**config.mk**
```make
export PLATFORM = ihp-sg13g2
export DESIGN_NAME = alu_muldiv_seq_flat
export DESIGN_NICKNAME = d
export VERILOG_FILES = /design/src/rtl/alu_muldiv_seq_pkg.sv /design/src/rtl/alu_muldiv_seq_if.sv /design/src/rtl/alu_muldiv_seq_muldiv_step.sv /design/src/rtl/alu_muldiv_seq.sv /design/src/flat_wrapper.sv
export SDC_FILE = /design/constraint.sdc
export NUM_CORES = 1
export LEC_CHECK = 0
export BUFFER_PORTS_ARGS = -buffer_cell sg13g2_buf_2
export CORE_ASPECT_RATIO = 1.25
export CORE_MARGIN = 22
export CORE_UTILIZATION = 35
export CTS_CLUSTER_SIZE = 4
export DETAILED_ROUTE_END_ITERATION = 16
export PLACE_DENSITY_LB_ADDON = 0.08
export SLEW_MARGIN = 25
export SYNTH_ARGS = -nofsm -noshare
export SYNTH_HDL_FRONTEND = slang
export SYNTH_HIERARCHICAL = 1
export SYNTH_SLANG_ARGS = --single-unit
```
**constraint.sdc**
```tcl
create_clock -name clk -period 4.6 [get_ports clk]
set_input_delay 0.92 -clock clk [delete_from_list [all_inputs] [get_ports clk]]
set_output_delay 0.92 -clock clk [all_outputs]
set_load 0.005 [all_outputs]
```
**src/rtl/alu_muldiv_seq_pkg.sv**
```systemverilog
// Shared encodings for the multi-cycle MUL/DIV sequencer: operation codes,
// FSM states and the two ALU opcodes the sequencer issues.
package alu_muldiv_seq_pkg;

   localparam int unsigned ALU_OP_DEF_W = 6;

   localparam logic [ALU_OP_DEF_W-1:0] ADD_OP = 6'd0;
   localparam logic [ALU_OP_DEF_W-1:0] SUB_OP = 6'd1;

   typedef enum logic [1:0] {
      MD_MUL   = 2'b00,
      MD_MULHU = 2'b01,
      MD_DIVU  = 2'b10,
      MD_REMU  = 2'b11
   } md_op_e;

   typedef enum logic [1:0] {
      MDS_IDLE = 2'b00,
      MDS_RUN  = 2'b01,
      MDS_DONE = 2'b10
   } md_state_e;

   function automatic logic md_is_div(md_op_e op);
      return op[1];
   endfunction

endpackage

```
**src/rtl/alu_muldiv_seq_if.sv**
```systemverilog
// Pipeline-side request/response bundle of the MUL/DIV sequencer.
// master: the EX stage issuing ops; slave: the sequencer.
interface alu_muldiv_seq_if #(
   parameter int unsigned XLEN = 32
);
   logic            start;
   logic [1:0]      op;
   logic [XLEN-1:0] opr_a;
   logic [XLEN-1:0] opr_b;
   logic            kill;
   logic            busy;
   logic            done;
   logic [XLEN-1:0] res;

   modport master (
      output start, op, opr_a, opr_b, kill,
      input  busy, done, res
   );

   modport slave (
      input  start, op, opr_a, opr_b, kill,
      output busy, done, res
   );
endinterface

```
**src/rtl/alu_muldiv_seq_muldiv_step.sv**
```systemverilog
// One shift-add (multiply) or restoring shift-subtract (divide) iteration.
// The ALU does the 32-bit add/sub; carry and compare are resolved here.
module muldiv_step #(
   parameter int unsigned XLEN = 32
) (
   input  logic            is_div_i,
   input  logic [XLEN-1:0] acc_i,      // hi (mul) / rem (div)
   input  logic [XLEN-1:0] lo_i,       // lo (mul) / quo (div)
   input  logic [XLEN-1:0] opnd_i,     // mcand (mul) / dvsr (div)
   input  logic [XLEN-1:0] alu_res_i,
   output logic [XLEN-1:0] alu_a_o,
   output logic [XLEN-1:0] alu_b_o,
   output logic [XLEN-1:0] acc_o,
   output logic [XLEN-1:0] lo_o
);

   logic [XLEN:0] s;
   logic          carry;
   logic          ge;

   assign s     = {acc_i, lo_i[XLEN-1]};
   assign carry = (alu_res_i < acc_i);
   // A set top bit of S means S exceeds any XLEN-bit divisor.
   assign ge    = s[XLEN] | (s[XLEN-1:0] >= opnd_i);

   always_comb begin
      alu_a_o = '0;
      alu_b_o = '0;
      acc_o   = acc_i;
      lo_o    = lo_i;
      if (is_div_i) begin
         alu_a_o = s[XLEN-1:0];
         alu_b_o = opnd_i;
         acc_o   = ge ? alu_res_i : s[XLEN-1:0];
         lo_o    = {lo_i[XLEN-2:0], ge};
      end else begin
         alu_a_o = acc_i;
         alu_b_o = lo_i[0] ? opnd_i : '0;
         acc_o   = {carry, alu_res_i[XLEN-1:1]};
         lo_o    = {alu_res_i[0], lo_i[XLEN-1:1]};
      end
   end

endmodule

```
**src/rtl/alu_muldiv_seq.sv**
```systemverilog
// Multi-cycle unsigned MUL/MULHU/DIVU/REMU sequencer that borrows the EX-stage
// ALU for one add or subtract per cycle; XLEN iterations per operation.
module alu_muldiv_seq
   import alu_muldiv_seq_pkg::*;
#(
   parameter int unsigned XLEN     = 32,
   parameter int unsigned ALU_OP_W = 6,
   parameter int unsigned CNT_W    = 6
) (
   input  logic                clk,
   input  logic                reset,
   alu_muldiv_seq_if.slave     md,
   output logic                alu_req_o,
   output logic [XLEN-1:0]     alu_opr_a_o,
   output logic [XLEN-1:0]     alu_opr_b_o,
   output logic [ALU_OP_W-1:0] alu_op_o,
   input  logic [XLEN-1:0]     alu_res_i
);

   localparam logic [CNT_W-1:0] LastCnt = CNT_W'(XLEN - 1);

   md_state_e       state_q, state_d;
   md_op_e          op_q, op_d;
   logic [CNT_W-1:0] cnt_q, cnt_d;
   logic [XLEN-1:0] acc_q, acc_d;
   logic [XLEN-1:0] lo_q, lo_d;
   logic [XLEN-1:0] opnd_q, opnd_d;
   logic [XLEN-1:0] res_q, res_d;

   logic            run;
   logic            is_div;
   logic            new_div;
   logic [XLEN-1:0] step_a, step_b, step_acc, step_lo;

   assign run     = (state_q == MDS_RUN);
   assign is_div  = md_is_div(op_q);
   assign new_div = md_is_div(md_op_e'(md.op));

   muldiv_step #(
      .XLEN (XLEN)
   ) u_step (
      .is_div_i  (is_div),
      .acc_i     (acc_q),
      .lo_i      (lo_q),
      .opnd_i    (opnd_q),
      .alu_res_i (alu_res_i),
      .alu_a_o   (step_a),
      .alu_b_o   (step_b),
      .acc_o     (step_acc),
      .lo_o      (step_lo)
   );

   always_comb begin
      state_d = state_q;
      op_d    = op_q;
      cnt_d   = cnt_q;
      acc_d   = acc_q;
      lo_d    = lo_q;
      opnd_d  = opnd_q;
      res_d   = res_q;
      unique case (state_q)
         MDS_IDLE: begin
            if (md.start && !md.kill) begin
               state_d = MDS_RUN;
               op_d    = md_op_e'(md.op);
               cnt_d   = '0;
               acc_d   = '0;
               lo_d    = new_div ? md.opr_a : md.opr_b;
               opnd_d  = new_div ? md.opr_b : md.opr_a;
            end
         end
         MDS_RUN: begin
            if (md.kill) begin
               state_d = MDS_IDLE;
            end else begin
               acc_d = step_acc;
               lo_d  = step_lo;
               if (cnt_q == LastCnt) begin
                  state_d = MDS_DONE;
                  unique case (op_q)
                     MD_MUL:   res_d = step_lo;
                     MD_MULHU: res_d = step_acc;
                     MD_DIVU:  res_d = step_lo;
                     MD_REMU:  res_d = step_acc;
                     default:  res_d = res_q;
                  endcase
               end else begin
                  cnt_d = cnt_q + 1'b1;
               end
            end
         end
         MDS_DONE: state_d = MDS_IDLE;
         default:  state_d = MDS_IDLE;
      endcase
   end

   always_ff @(posedge clk or posedge reset) begin
      if (reset) begin
         state_q <= MDS_IDLE;
         op_q    <= MD_MUL;
         cnt_q   <= '0;
         acc_q   <= '0;
         lo_q    <= '0;
         opnd_q  <= '0;
         res_q   <= '0;
      end else begin
         state_q <= state_d;
         op_q    <= op_d;
         cnt_q   <= cnt_d;
         acc_q   <= acc_d;
         lo_q    <= lo_d;
         opnd_q  <= opnd_d;
         res_q   <= res_d;
      end
   end

   // A kill arriving during DONE swallows the completion pulse.
   assign md.done = (state_q == MDS_DONE) && !md.kill;
   assign md.busy = (state_q != MDS_IDLE);
   assign md.res  = res_q;

   assign alu_req_o   = run;
   assign alu_opr_a_o = run ? step_a : '0;
   assign alu_opr_b_o = run ? step_b : '0;
   assign alu_op_o    = (run && is_div) ? ALU_OP_W'(SUB_OP) : ALU_OP_W'(ADD_OP);

endmodule

```
**src/flat_wrapper.sv**
```systemverilog
// flat-port wrapper written by rule: the top's interface ports become plain ports
module alu_muldiv_seq_flat import alu_muldiv_seq_pkg::*;
#(
   parameter int unsigned XLEN     = 32,
   parameter int unsigned ALU_OP_W = 6,
   parameter int unsigned CNT_W    = 6
)
  (clk, reset, alu_req_o, alu_opr_a_o, alu_opr_b_o, alu_op_o, alu_res_i, md_start, md_op, md_opr_a, md_opr_b, md_kill, md_busy, md_done, md_res);
  alu_muldiv_seq_if #(.XLEN(XLEN)) md_i ();
  input  logic clk;
  input  logic reset;
  output logic alu_req_o;
  output logic [XLEN-1:0] alu_opr_a_o;
  output logic [XLEN-1:0] alu_opr_b_o;
  output logic [ALU_OP_W-1:0] alu_op_o;
  input  logic [XLEN-1:0] alu_res_i;
  input wire logic [$bits(md_i.start)-1:0] md_start;
  input wire logic [$bits(md_i.op)-1:0] md_op;
  input wire logic [$bits(md_i.opr_a)-1:0] md_opr_a;
  input wire logic [$bits(md_i.opr_b)-1:0] md_opr_b;
  input wire logic [$bits(md_i.kill)-1:0] md_kill;
  output wire logic [$bits(md_i.busy)-1:0] md_busy;
  output wire logic [$bits(md_i.done)-1:0] md_done;
  output wire logic [$bits(md_i.res)-1:0] md_res;
  assign md_i.start = md_start;
  assign md_i.op = md_op;
  assign md_i.opr_a = md_opr_a;
  assign md_i.opr_b = md_opr_b;
  assign md_i.kill = md_kill;
  assign md_busy = md_i.busy;
  assign md_done = md_i.done;
  assign md_res = md_i.res;
  alu_muldiv_seq #(.XLEN(XLEN), .ALU_OP_W(ALU_OP_W), .CNT_W(CNT_W)) u_core (.clk(clk), .reset(reset), .md(md_i), .alu_req_o(alu_req_o), .alu_opr_a_o(alu_opr_a_o), .alu_opr_b_o(alu_opr_b_o), .alu_op_o(alu_op_o), .alu_res_i(alu_res_i));
endmodule
```
**After elaboration in Yosys (flattened, before gate mapping)**

Cells that the tools add are included.

- Memory bits (writable): 0
- Latch bits: 0
- Bits in read-only memories: 0
- Memories: 0
- Logic and storage cells: 63
- Register bits after elaboration: 138
- Output and inout bits: 105
- Bits of input ports: 102

- Add/subtract/negate cells: 1
- Multiply operators: 0
- Bitwise gates (word level): 2
- Equality and inequality tests: 10
- Multiplexer cells: 26
- Shift-type cells: 0
- Reductions and logical operators: 15
- Divide/modulo/power cells: 0
- Magnitude comparators: 2

Operators with widths:

| operator | count |
|---|---|
| $mux W32 | 14 |
| $pmux W32 S2 | 3 |
| $ge A32 B32 Y1 | 1 |
| $lt A32 B32 Y1 | 1 |
| $mux W6 | 3 |
| $pmux W6 S2 | 1 |
| $add A6 B1 Y6 const B | 1 |
| $eq A2 B2 Y1 const B | 3 |
| $eq A6 B5 Y1 const B | 1 |
| $mux W2 | 3 |
| $reduce_and A3 Y1 | 2 |
| $eq A2 B1 Y1 const B | 2 |
| $logic_not A2 Y1 | 2 |
| $ne A2 B2 Y1 const B | 2 |
| $pmux W2 S2 | 1 |
| $reduce_and A2 Y1 | 2 |
| $reduce_and A4 Y1 | 1 |
| $reduce_bool A2 Y1 | 2 |
| $reduce_or A2 Y1 | 2 |
| $logic_and A1 B1 Y1 | 3 |
| $ne A3 B3 Y1 const B | 1 |
| $ne A2 B1 Y1 const B | 1 |
| $logic_not A1 Y1 | 1 |
| $mux W1 | 1 |
| 2 further kinds | 2 |

**Longest topological paths before layout**

Gate-level depths: netlist (run 1).

- Word-level depth: 6
- Mapped depth: 13
- Depth with buffers taken out: 11

**By module**

Netlist (run 1), hierarchy kept.

Modules (own cells, without submodules):

| module | times used | area each (µm²) | cells each | sequential area each (µm²) |
|---|---|---|---|---|
| alu_muldiv_seq | 1 | 13,212.5 | 837 | 6,760.5 |
| muldiv_step | 1 | 6,560.6 | 610 | 0.0 |

**Worst setup path after synthesis (run 1)**

No wires, ideal clock.

- Kind: input to register
- Start point: input port alu_res_i[23]
- End point: register u_core.res_q[31] (netlist: u_core/md.res[31])
- Data arrival time: 2,005 ps
- Cell stages on the path: 9
- Setup time: 122 ps
- Required time: 4,478 ps
- Path buffers: 0
- Setup slack: 2,473 ps
- Cell sequence: or2_1 -> a221oi_1 -> nand4_1 -> nor3_1 -> and4_1 -> a21o_1 -> nand4_1 -> a21oi_1 -> a21oi_2

- Longest elaborated chain between the ends: 3

Ends and longest elaborated chain:

| element | line | source |
|---|---|---|
| start, declared | flat_wrapper.sv:16 | `input logic [XLEN-1:0] alu_res_i;` |
| $lt A32 B32 Y1 | alu_muldiv_seq_muldiv_step.sv:22 | `assign carry = (alu_res_i < acc_i);` |
| $mux W32 | alu_muldiv_seq_muldiv_step.sv:31 | `if (is_div_i) begin` |
| via u_core.step_acc[31] | alu_muldiv_seq.sv:33 | `logic [XLEN-1:0] step_a, step_b, step_acc, step_lo;` |
| $pmux W32 S2 | alu_muldiv_seq.sv:80 | `unique case (op_q)` |
| end signal, assigned | alu_muldiv_seq.sv:113 | `res_q <= res_d;` |
| end, declared | alu_muldiv_seq.sv:28 | `logic [XLEN-1:0] res_q, res_d;` |

The timed path passes the listed nets, and every way through them passes these cells.
A chain may end at the register's enable or synchronous reset.

**Worst setup path after layout (run 1)**

- Start point: register u_core.op_q[1]
- End point: output port alu_opr_a_o[1]

- Longest elaborated chain between the ends: 2

Ends and longest elaborated chain:

| element | line | source |
|---|---|---|
| start, declared | alu_muldiv_seq.sv:23 | `md_op_e op_q, op_d;` |
| start signal, assigned | alu_muldiv_seq.sv:108 | `op_q <= op_d;` |
| $mux W32 | alu_muldiv_seq_muldiv_step.sv:31 |  |
| via u_core.step_a[1] | alu_muldiv_seq.sv:33 |  |
| $mux W32 | alu_muldiv_seq.sv:123 | `assign alu_opr_a_o = run ? step_a : '0;` |
| end, declared | flat_wrapper.sv:13 | `output logic [XLEN-1:0] alu_opr_a_o;` |

The timed path passes the listed nets, and every way through them passes these cells.

==> flow_summary.ini, run 1 <==
[drt]
routed-wl-metal4_um = 955
wl_metal3_um = 24500
drc = 0
first_pass_iters = 5
drtAntennaViolNets = 0
drtIter0Drc = 559
wire_per_inst_um = 31.4
vias_per_cell = 6.11
wirelength_um = 55000
vias = 10700
wl_metal2_um = 29600

[grt]
grt_antenna_before_repair = 0
grt-ovfl-total = 0
grt_max_degree = 17
grt_pass1_vias = 11200
track_usage_pct = 9.02
grt_pass1_wl_um = 81500

[job]
timing.max_cap.violations = 0

[cts]
cts_root_buffer = buf_8
path_clk_slew_ns = 0.03
htree_levels = 5
ctsHoldBuffers = 0
postCtsSetupRepairBufs = 0
cts_tree = built
cts.sinks = 138
clk_latency_ns = 0.39
cts_buffer_depth = 3
cts_buffers = 49
cts-resized-gates = 0

[synthesis]
synth_simple_gate_area_share_pct = 24.1
netlist_instances = 1447
yosys.area.top_type = dfrbpq_1
yosysSeqAreaShare_pct = 34.2
ys.warnings.count = 5
muxShareOfSynthArea_pct = 10.9
synth_comb_area_leader = simple AND/OR/NAND/NOR gates
synth.top_cell.area_share_pct = 34.2
yosysUniqueCellTypes = 35
synth-compound-area-share_pct = 19.0
synth-main-ff-cell = dfrbpq_1
synthXorXnorAreaFrac_pct = 1.76
synth_area_leaders = dfrbpq_1 (34%), mux2_1 (11%), o21ai_1 (7.8%)
postSynthRegisterBits = 138
synth_area_per_cell_um2 = 13.7
syn_area_um2 = 19800

[sta]
clock_skew_ns = 0.0226
slew_violations = 0
tns_ns = 0
fin_crit_sh_pct = 63.1
whs_ns = 0.283
tightest_slew_ns = 0.690
setup_viol = 0
slew_headroom_pct = 72.5
drv_fanout = 1
rsz0062_at_grt = false
worst_slack_ns = 1.70
hold_violations = 0
max_freq_mhz = 344
fin_crit_ns = 2.90

[place]
dp_hpwl_um = 45300
io_buffer_count = 201
place.gp.congestion = 0.545
pre_cts_ws_ns = 1.95
postPlaceCellArea_um2 = 21400

[critical_path]
crit_end = alu_opr_a_o[1]
arrival_ns = 1.98
critPathMaxFanout = 8
critPathCaptureType = primary output
critPathLaunchType = register
cp-startpoint = u_core/op_q[1]
crit_type = register to primary output
required_ns = 3.68
r2r-start = u_core/acc_q[26]
r2r_cells = 12
rr_endpoint = u_core/md.res[7]
reg2reg_slack_ns = 1.99

[cells_and_area]
fin_area_um2 = 23000
drive_gt1_share_pct = 15.2
layout.nets = 1845
layout.cells.most_common_list = buf_2 (201), o21ai_1 (169), buf_1 (161)
antennaDiodeCount = 0
area_delta_synth_final_pct = 16.3
layout_commonest_cell = buf_2

[power]
p_total_mw = 5.07
p_per_area_nw_per_um2 = 220
p_leak_nw = 2170
ir_drop_mv = 3.23

[floorplan]
initial_core_util_pct = 35.2
pin_count = 207
tap_cells = 0
fp.dieH_um = 310
fp-row-count = 70
fp.dieArea_um2 = 79500
core_area_um2 = 56100
die_w_um = 257

[hold_path]
hold_path.class = register to register

[run_status]
status = finished, violations left
violations = max-fanout violations
-- area by class of cell --
| cell class | instances | area [um^2] |
|---|---|---|
| Timing Repair Buffer | 362 | 2990 |
| Clock inverter | 10 | 54.4 |
| Fill cell | 3691 | 33100 |
| Multi-Input combinational cell | 1073 | 11000 |
| Sequential cell | 138 | 6760 |
| Tie cell | 5 | 36.3 |
| Clock buffer | 49 | 1500 |
| Inverter | 114 | 622 |
-- state kept, by name (all words and copies together) (netlist names) --
signal          cells
u_core/op_q         2
u_core/md.res      32
u_core/acc_q       32
u_core/opnd_q      32
u_core/lo_q        32
u_core/cnt_q        6
u_core/state_q      2
-- Yosys cell counts (2+ instances only) --
cell / number
nor2_1: 68
nor2b_1: 133
nand4_1: 15
buf_2: 42
a22oi_1: 8
and3_1: 3
dfrbpq_1: 138
o21ai_1: 169
or2_1: 7
a221oi_1: 47
and4_1: 2
inv_1: 113
a21o_1: 3
buf_16: 3
nand3b_1: 2
xnor2_1: 10
nand3_1: 42
xor2_1: 14
nor4_1: 2
a21oi_1: 140
buf_8: 11
buf_4: 14
buf_1: 51
a21oi_2: 10
or3_1: 4
mux2_1: 119
nor3_1: 10
nand2_1: 143
nor4_2: 4
nand2b_1: 24
and2_1: 92
-- critical path, cell delays in order (launching register included) --
cell	delay, ns
dfrbpq_1	0.25
buf_1	0.21
buf_1	0.21
buf_1	0.20
buf_1	0.21
buf_1	0.20
nand2_1	0.08
o21ai_1	0.05
and2_1	0.11
buf_2	0.08
-- metal layers --
metal,vias up,share of wire (%),track usage [%]
Metal5,-,0.0055,0
Metal4,2,1.7,0.0324
Metal3,140,45,14.5
Metal2,4956,54,22.3
Metal1,5592,-,-
-- report_power, final --
part | internal (mW) | switching (mW) | total, mW
Combinational | 0.690 | 0.779 | 1.47
Sequential | 1.92 | 0.172 | 2.09
Clock | 1.04 | 0.467 | 1.51
-- cells by family (layout without fill, tap and decap cells) --
logic type | after synthesis | after routing
xor gates and xnor gates | 24 | 24
AOI/OAI and AO/OA | 377 | 377
buffers and inverters | 235 | 535
muxes | 119 | 119
DFF | 138 | 138
other | 1 | 5
and+or+nand+nor | 553 | 553
-- per-stage QoR --
stage / utilization (%) / instances
floorplan: - / 1451
global placement: 38.2 / 1692
detailed placement: 38.2 / 1692
CTS: 41.0 / 1751
global route: 41.0 / 1751
finish: 41.0 / 1751
-- how the worst min path moves through the flow --
| stage | cells after the start | start | endpoint |
|---|---|---|---|
| 3_3_place_gp | 2 | u_core/opnd_q[1] | u_core/opnd_q[1] |
| 4_1_cts | 2 | u_core/opnd_q[28] | u_core/opnd_q[28] |
| 3_5_place_dp | 2 | u_core/opnd_q[28] | u_core/opnd_q[28] |
| 5_1_grt | 2 | u_core/opnd_q[28] | u_core/opnd_q[28] |
| 6_report | 2 | u_core/opnd_q[28] | u_core/opnd_q[28] |
| 2_1_floorplan | 2 | u_core/cnt_q[5] | u_core/cnt_q[5] |
Note: power is estimated with default switching activity, not from simulation.
==> run 2: changes to the inputs <==
Settings changed: ABC_AREA set to 1.
Clock period 4.6 ns to 2.9 ns, I/O delays scaled along.
==> flow_summary.ini, run 2 <==
[run_status]
status = finished, violations left
violations = max-fanout violations

[cells_and_area]
drive_gt1_share_pct = 21.5
fillers = 3528
antennaDiodeCount = 0
finalNonFillerCells = 1863
layout.nets = 1957
layout_commonest_cell = o21ai_1
area_delta_synth_final_pct = 18.3
layout.cells.most_common_list = o21ai_1 (228), buf_2 (208), nand2_1 (208)

[place]
dp_hpwl_um = 46900
io_buffer_count = 201
place.gp.congestion = 0.547
dp.cells = 1804

[critical_path]
arrival_ns = 1.88
critPathCaptureType = primary output
critPathLaunchType = register
reg2reg_slack_ns = 0.60
rr_endpoint = u_core/md.res[31]
r2r-start = u_core/lo_q[31]
crit_type = register to primary output
r2r_cells = 25
critPathMaxFanout = 7
required_ns = 2.32

[floorplan]
fp.dieArea_um2 = 77200
die_w_um = 253
core_area_um2 = 53700
initial_core_util_pct = 35.6
fp-row-count = 68
pin_count = 207
tap_cells = 0
fp.dieH_um = 305

[hold_path]
min_to = u_core/opnd_q[17]
min-delay-start = u_core/opnd_q[17]
whs_path_depth = 2
hold_path.class = register to register

[drt]
drc = 0
first_pass_iters = 5
vias = 11300
drtIter0Drc = 625
drtAntennaViolNets = 0
wirelength_um = 56800
vias_per_cell = 6.07
wire_per_inst_um = 30.5

[grt]
grt-ovfl-total = 0
track_usage_pct = 9.58
grt_pass1_vias = 11500
grt_pass1_wl_um = 83600
grt_max_degree = 17
grt_antenna_before_repair = 0

[cts]
cts.sinks = 138
cts_root_buffer = buf_8
cts_tree = built
clk_latency_ns = 0.38
cts-resized-gates = 0
path_clk_slew_ns = 0.02
ctsHoldBuffers = 0
cts_buffers = 49
postCtsSetupRepairBufs = 0
htree_levels = 5
cts_buffer_depth = 3

[synthesis]
yosysSeqAreaShare_pct = 35.4
synth_simple_gate_area_share_pct = 31.3
yosysUniqueCellTypes = 32
netlist_instances = 1538
synthXorXnorAreaFrac_pct = 0.0760
yosys.area.top_type = dfrbpq_1
synth.top_cell.area_share_pct = 35.4
yosys-top-cells-count = o21ai_1 (228), nand2_1 (208), inv_1 (171)
postSynthRegisterBits = 138
ys.warnings.count = 5
synth-main-ff-cell = dfrbpq_1
synth_area_per_cell_um2 = 12.4
muxShareOfSynthArea_pct = 1.33
syn_area_um2 = 19100
yosysMostFrequentCell = o21ai_1
synth_comb_area_leader = simple AND/OR/NAND/NOR gates
synth-compound-area-share_pct = 19.7
synth_area_leaders = dfrbpq_1 (35%), o21ai_1 (11%), nand2_1 (7.9%)

[power]
ir_drop_mv = 12.6
p_leak_nw = 2040
p_per_area_nw_per_um2 = 347

[sta]
slew_violations = 0
fin_crit_ns = 2.46
slew_headroom_pct = 70.9
hold_violations = 0
max_freq_mhz = 406
rsz0062_at_grt = false
clock_skew_ns = 0.0108
tightest_slew_ns = 0.729
tns_ns = 0
fin_crit_sh_pct = 84.9
drv_fanout = 1
setup_viol = 0

[job]
timing.max_cap.violations = 0
[run 2: cell count changes in the layout (fill, tap and decap cells not counted), sizes merged, moves of 11 or more]
cell    before  now
o21ai      169  228
nand4       15    4
and2        92    4
a21oi      150   49
nor2b      134   76
nand3       42   83
a22oi        8   25
nor2        68  167
a21o         3   32
xor2        14    0
inv        124  205
nand2      143  315
mux2       119   14
nand2b      24   38
[run 2: logic make-up after synthesis]
| kind of cell | after synthesis |
|---|---|
| flops | 138 |
| simple gates | 706 |
| mux | 14 |
| other cells | 1 |
| buf+inv | 305 |
| xor+xnor | 1 |
| compound gates | 373 |
[run 2: worst max-delay path, cell delays in order, from the launching register on]
cell and delay (ns):
dfrbpq_1 0.22, inv_2 0.06, nor2_2 0.20, inv_1 0.18, buf_1 0.25, buf_1 0.15
buf_1 0.14, buf_1 0.13, nor2b_1 0.08, buf_2 0.10
[run 2: report_power, final]
part           internal, mW  switching, mW  total (mW)
Sequential             2.98          0.219        3.20
Combinational         0.854           1.39        2.24
Clock                  1.65          0.745        2.39
Total                  5.48           2.35        7.84
[run 2: per-layer routing]
layer	wire [um]	up-vias	track usage (%)
Metal1	-	5742	-
Metal5	37	-	0
Metal3	25700	240	15.5
Metal2	29500	5320	23.5
Metal4	1500	7	0.192
[run 2: worst max path at each step]
stage / start / end / slack, ns / cells past startpoint
3_5_place_dp: u_core/lo_q[31] / u_core/md.res[31] / 0.56 / 25
3_3_place_gp: u_core/lo_q[31] / u_core/md.res[31] / 0.63 / 25
5_1_grt: u_core/state_q[0] / alu_opr_a_o[27] / 0.27 / 9
2_1_floorplan: reset / u_core/acc_q[0] / 0.91 / 1
4_1_cts: u_core/state_q[0] / alu_opr_a_o[27] / 0.38 / 9
6_report: u_core/state_q[0] / alu_opr_a_o[27] / 0.44 / 9
[run 2: area by class of cell]
| type | instances | area [um^2] | area share [%] |
|---|---|---|---|
| clock buffers | 49 | 1500 | 6.65 |
| clock inverters | 10 | 54.4 | 0.241 |
| inverters | 195 | 1140 | 5.04 |
| multi-input cells | 1094 | 10000 | 44.3 |
| flip-flops and latches | 138 | 6760 | 29.9 |
| tie cells | 5 | 36.3 | 0.161 |
| repair buffers | 372 | 3080 | 13.6 |
[run 2: metrics by stage]
step / instance area (um^2) / utilization, % / setup WS [ns] / power, mW / hold WS (ns)
floorplan: 19100 / - / 0.908 / 4.77 / 0.262
global placement: 21000 / 39.2 / 0.628 / 5.46 / 0.281
detailed placement: 21000 / 39.2 / 0.559 / 5.46 / 0.283
CTS: 22600 / 42.1 / 0.375 / 7.86 / 0.291
global route: 22600 / 42.1 / 0.272 / 8.23 / 0.301
finish: 22600 / 42.1 / 0.438 / 7.84 / 0.284
==> run 3: changes to the inputs <==
Clock period 2.9 ns to 2.1 ns, I/O delays scaled along.
==> flow_summary.ini, run 3 (synthesis gave the netlist of run 2 again) <==
[run_status]
status = finished, violations left
violations = max-fanout violations

[hold_path]
hold_path.class = primary input to register
min-delay-start = md_op[0]
min_to = u_core/op_q[0]
whs_path_depth = 2

[grt]
grt_max_degree = 17
grt-ovfl-total = 0
grt_pass1_vias = 11300
track_usage_pct = 9.41
grt_antenna_before_repair = 0
grt_pass1_wl_um = 82500

[floorplan]
die_w_um = 253
tap_cells = 0
pin_count = 207
fp.dieH_um = 305
fp-row-count = 68
fp.dieArea_um2 = 77200
initial_core_util_pct = 35.6
core_area_um2 = 53700

[drt]
wire_per_inst_um = 29.5
wl_metal3_um = 25400
drc = 0
wl_metal2_um = 28800
vias_per_cell = 5.94
first_pass_iters = 5
drtIter0Drc = 656
vias = 11200
drtAntennaViolNets = 0
wirelength_um = 55800
routed-wl-metal4_um = 1540

[sta]
tns_ns = 0
fin_crit_sh_pct = 92.0
worst_slack_ns = 0.168
slew_headroom_pct = 87.3
setup_viol = 0
clock_skew_ns = 0.00766
tightest_slew_ns = 0.318
hold_violations = 0
slew_violations = 0
rsz0062_at_grt = false
max_freq_mhz = 518
drv_fanout = 1
fin_crit_ns = 1.93

[job]
timing.max_cap.violations = 0

[cts]
cts.sinks = 138
cts_tree = built
path_clk_slew_ns = 0.03
clk_latency_ns = 0.38
cts_buffer_depth = 3
cts_root_buffer = buf_8
htree_levels = 5
ctsHoldBuffers = 0
cts_buffers = 49

[critical_path]
critPathLaunchType = register
critPathCaptureType = register
r2r_cells = 25
critPathMaxFanout = 8
r2r-start = u_core/lo_q[31]
reg2reg_slack_ns = 0.17
required_ns = 2.36
crit_type = register to register
arrival_ns = 2.19
rr_endpoint = u_core/md.res[31]

[cells_and_area]
area_delta_synth_final_pct = 20.3
layout.nets = 1983
finalNonFillerCells = 1889
layout_commonest_cell = o21ai_1
layout.cells.most_common_list = o21ai_1 (228), buf_2 (226), nand2_1 (208)
drive_gt1_share_pct = 22.9
final_core_util_pct = 42.8
antennaDiodeCount = 0

[place]
io_buffer_count = 201
dp.cells = 1826
place.gp.congestion = 0.547
pre_cts_ws_ns = 0.0820
dp_hpwl_um = 46300

[power]
p_leak_nw = 2020
p_per_area_nw_per_um2 = 475
ir_drop_mv = 9.22
run 3: final cells by class:
class                      instances  area (um^2)
inverter                         195         1140
clock inverter                    10         54.4
fill                            3572        30700
timing repair buffer             398         3450
clock buffer                      49         1500
multi-input combinational       1094        10000
tie                                5         36.3
sequential                       138         6760
run 3: worst max-delay path by stage:
stage                           start                end  slack [ns]  cells after the start
finish                u_core/lo_q[31]  u_core/md.res[31]        0.17                     25
global route        u_core/opnd_q[10]  u_core/md.res[24]       0.008                     20
CTS                    u_core/op_q[1]    alu_opr_a_o[14]        0.01                      7
detailed placement       alu_res_i[2]  u_core/md.res[31]        0.08                     22
global placement         alu_res_i[2]  u_core/md.res[31]         0.1                     22
floorplan                       reset    u_core/acc_q[0]        0.27                      1
run 3: layer usage:
| metal | GRT usage (%) | share of wire [%] |
|---|---|---|
| Metal2 | 23.2 | 52 |
| Metal3 | 15.2 | 46 |
| Metal4 | 0.0903 | 2.8 |
| Metal5 | 0 | 0 |
run 3: metrics by stage:
step           total power [mW]  instance area (um^2)  hold slack (ns)
2_1_floorplan              6.59                 19100            0.262
3_3_place_gp               7.63                 21400            0.284
3_5_place_dp               7.63                 21400            0.287
4_1_cts                    10.9                 22900            0.209
5_1_grt                    11.5                 23000            0.195
6_report                   10.9                 23000            0.239
run 3: critical path, stage by stage (launching register included):
cell and delay, ns:
dfrbpq_1 0.19, inv_1 0.06, nand2_1 0.12, nand2_2 0.05
nand2_2 0.05, nand2_2 0.04, nand2_2 0.05, nand2_2 0.03
nand2_1 0.05, nand2_1 0.05, nand2_2 0.05, nand2_2 0.04
nand2_2 0.07, nand2_2 0.04, nand2_2 0.06, nand2_2 0.04
nand2_2 0.12, nand2_2 0.09, buf_8 0.11, buf_8 0.10
nand2_1 0.05, nand2_1 0.04, nand2_1 0.10, mux2_1 0.14
nand2_1 0.04, o21ai_1 0.04
run 3: power by group:
group | internal, mW | switching, mW
logic | 1.28 | 1.94
registers | 4.12 | 0.299
clock network | 2.27 | 0.998
total | 7.67 | 3.24
run 3: what timing repair did:
item                       CTS  global route
setup buffers                0             4
gates resized for setup      3             9
gates cloned                 0             0
setup endpoints to repair   48            26
pin swaps                    0             0
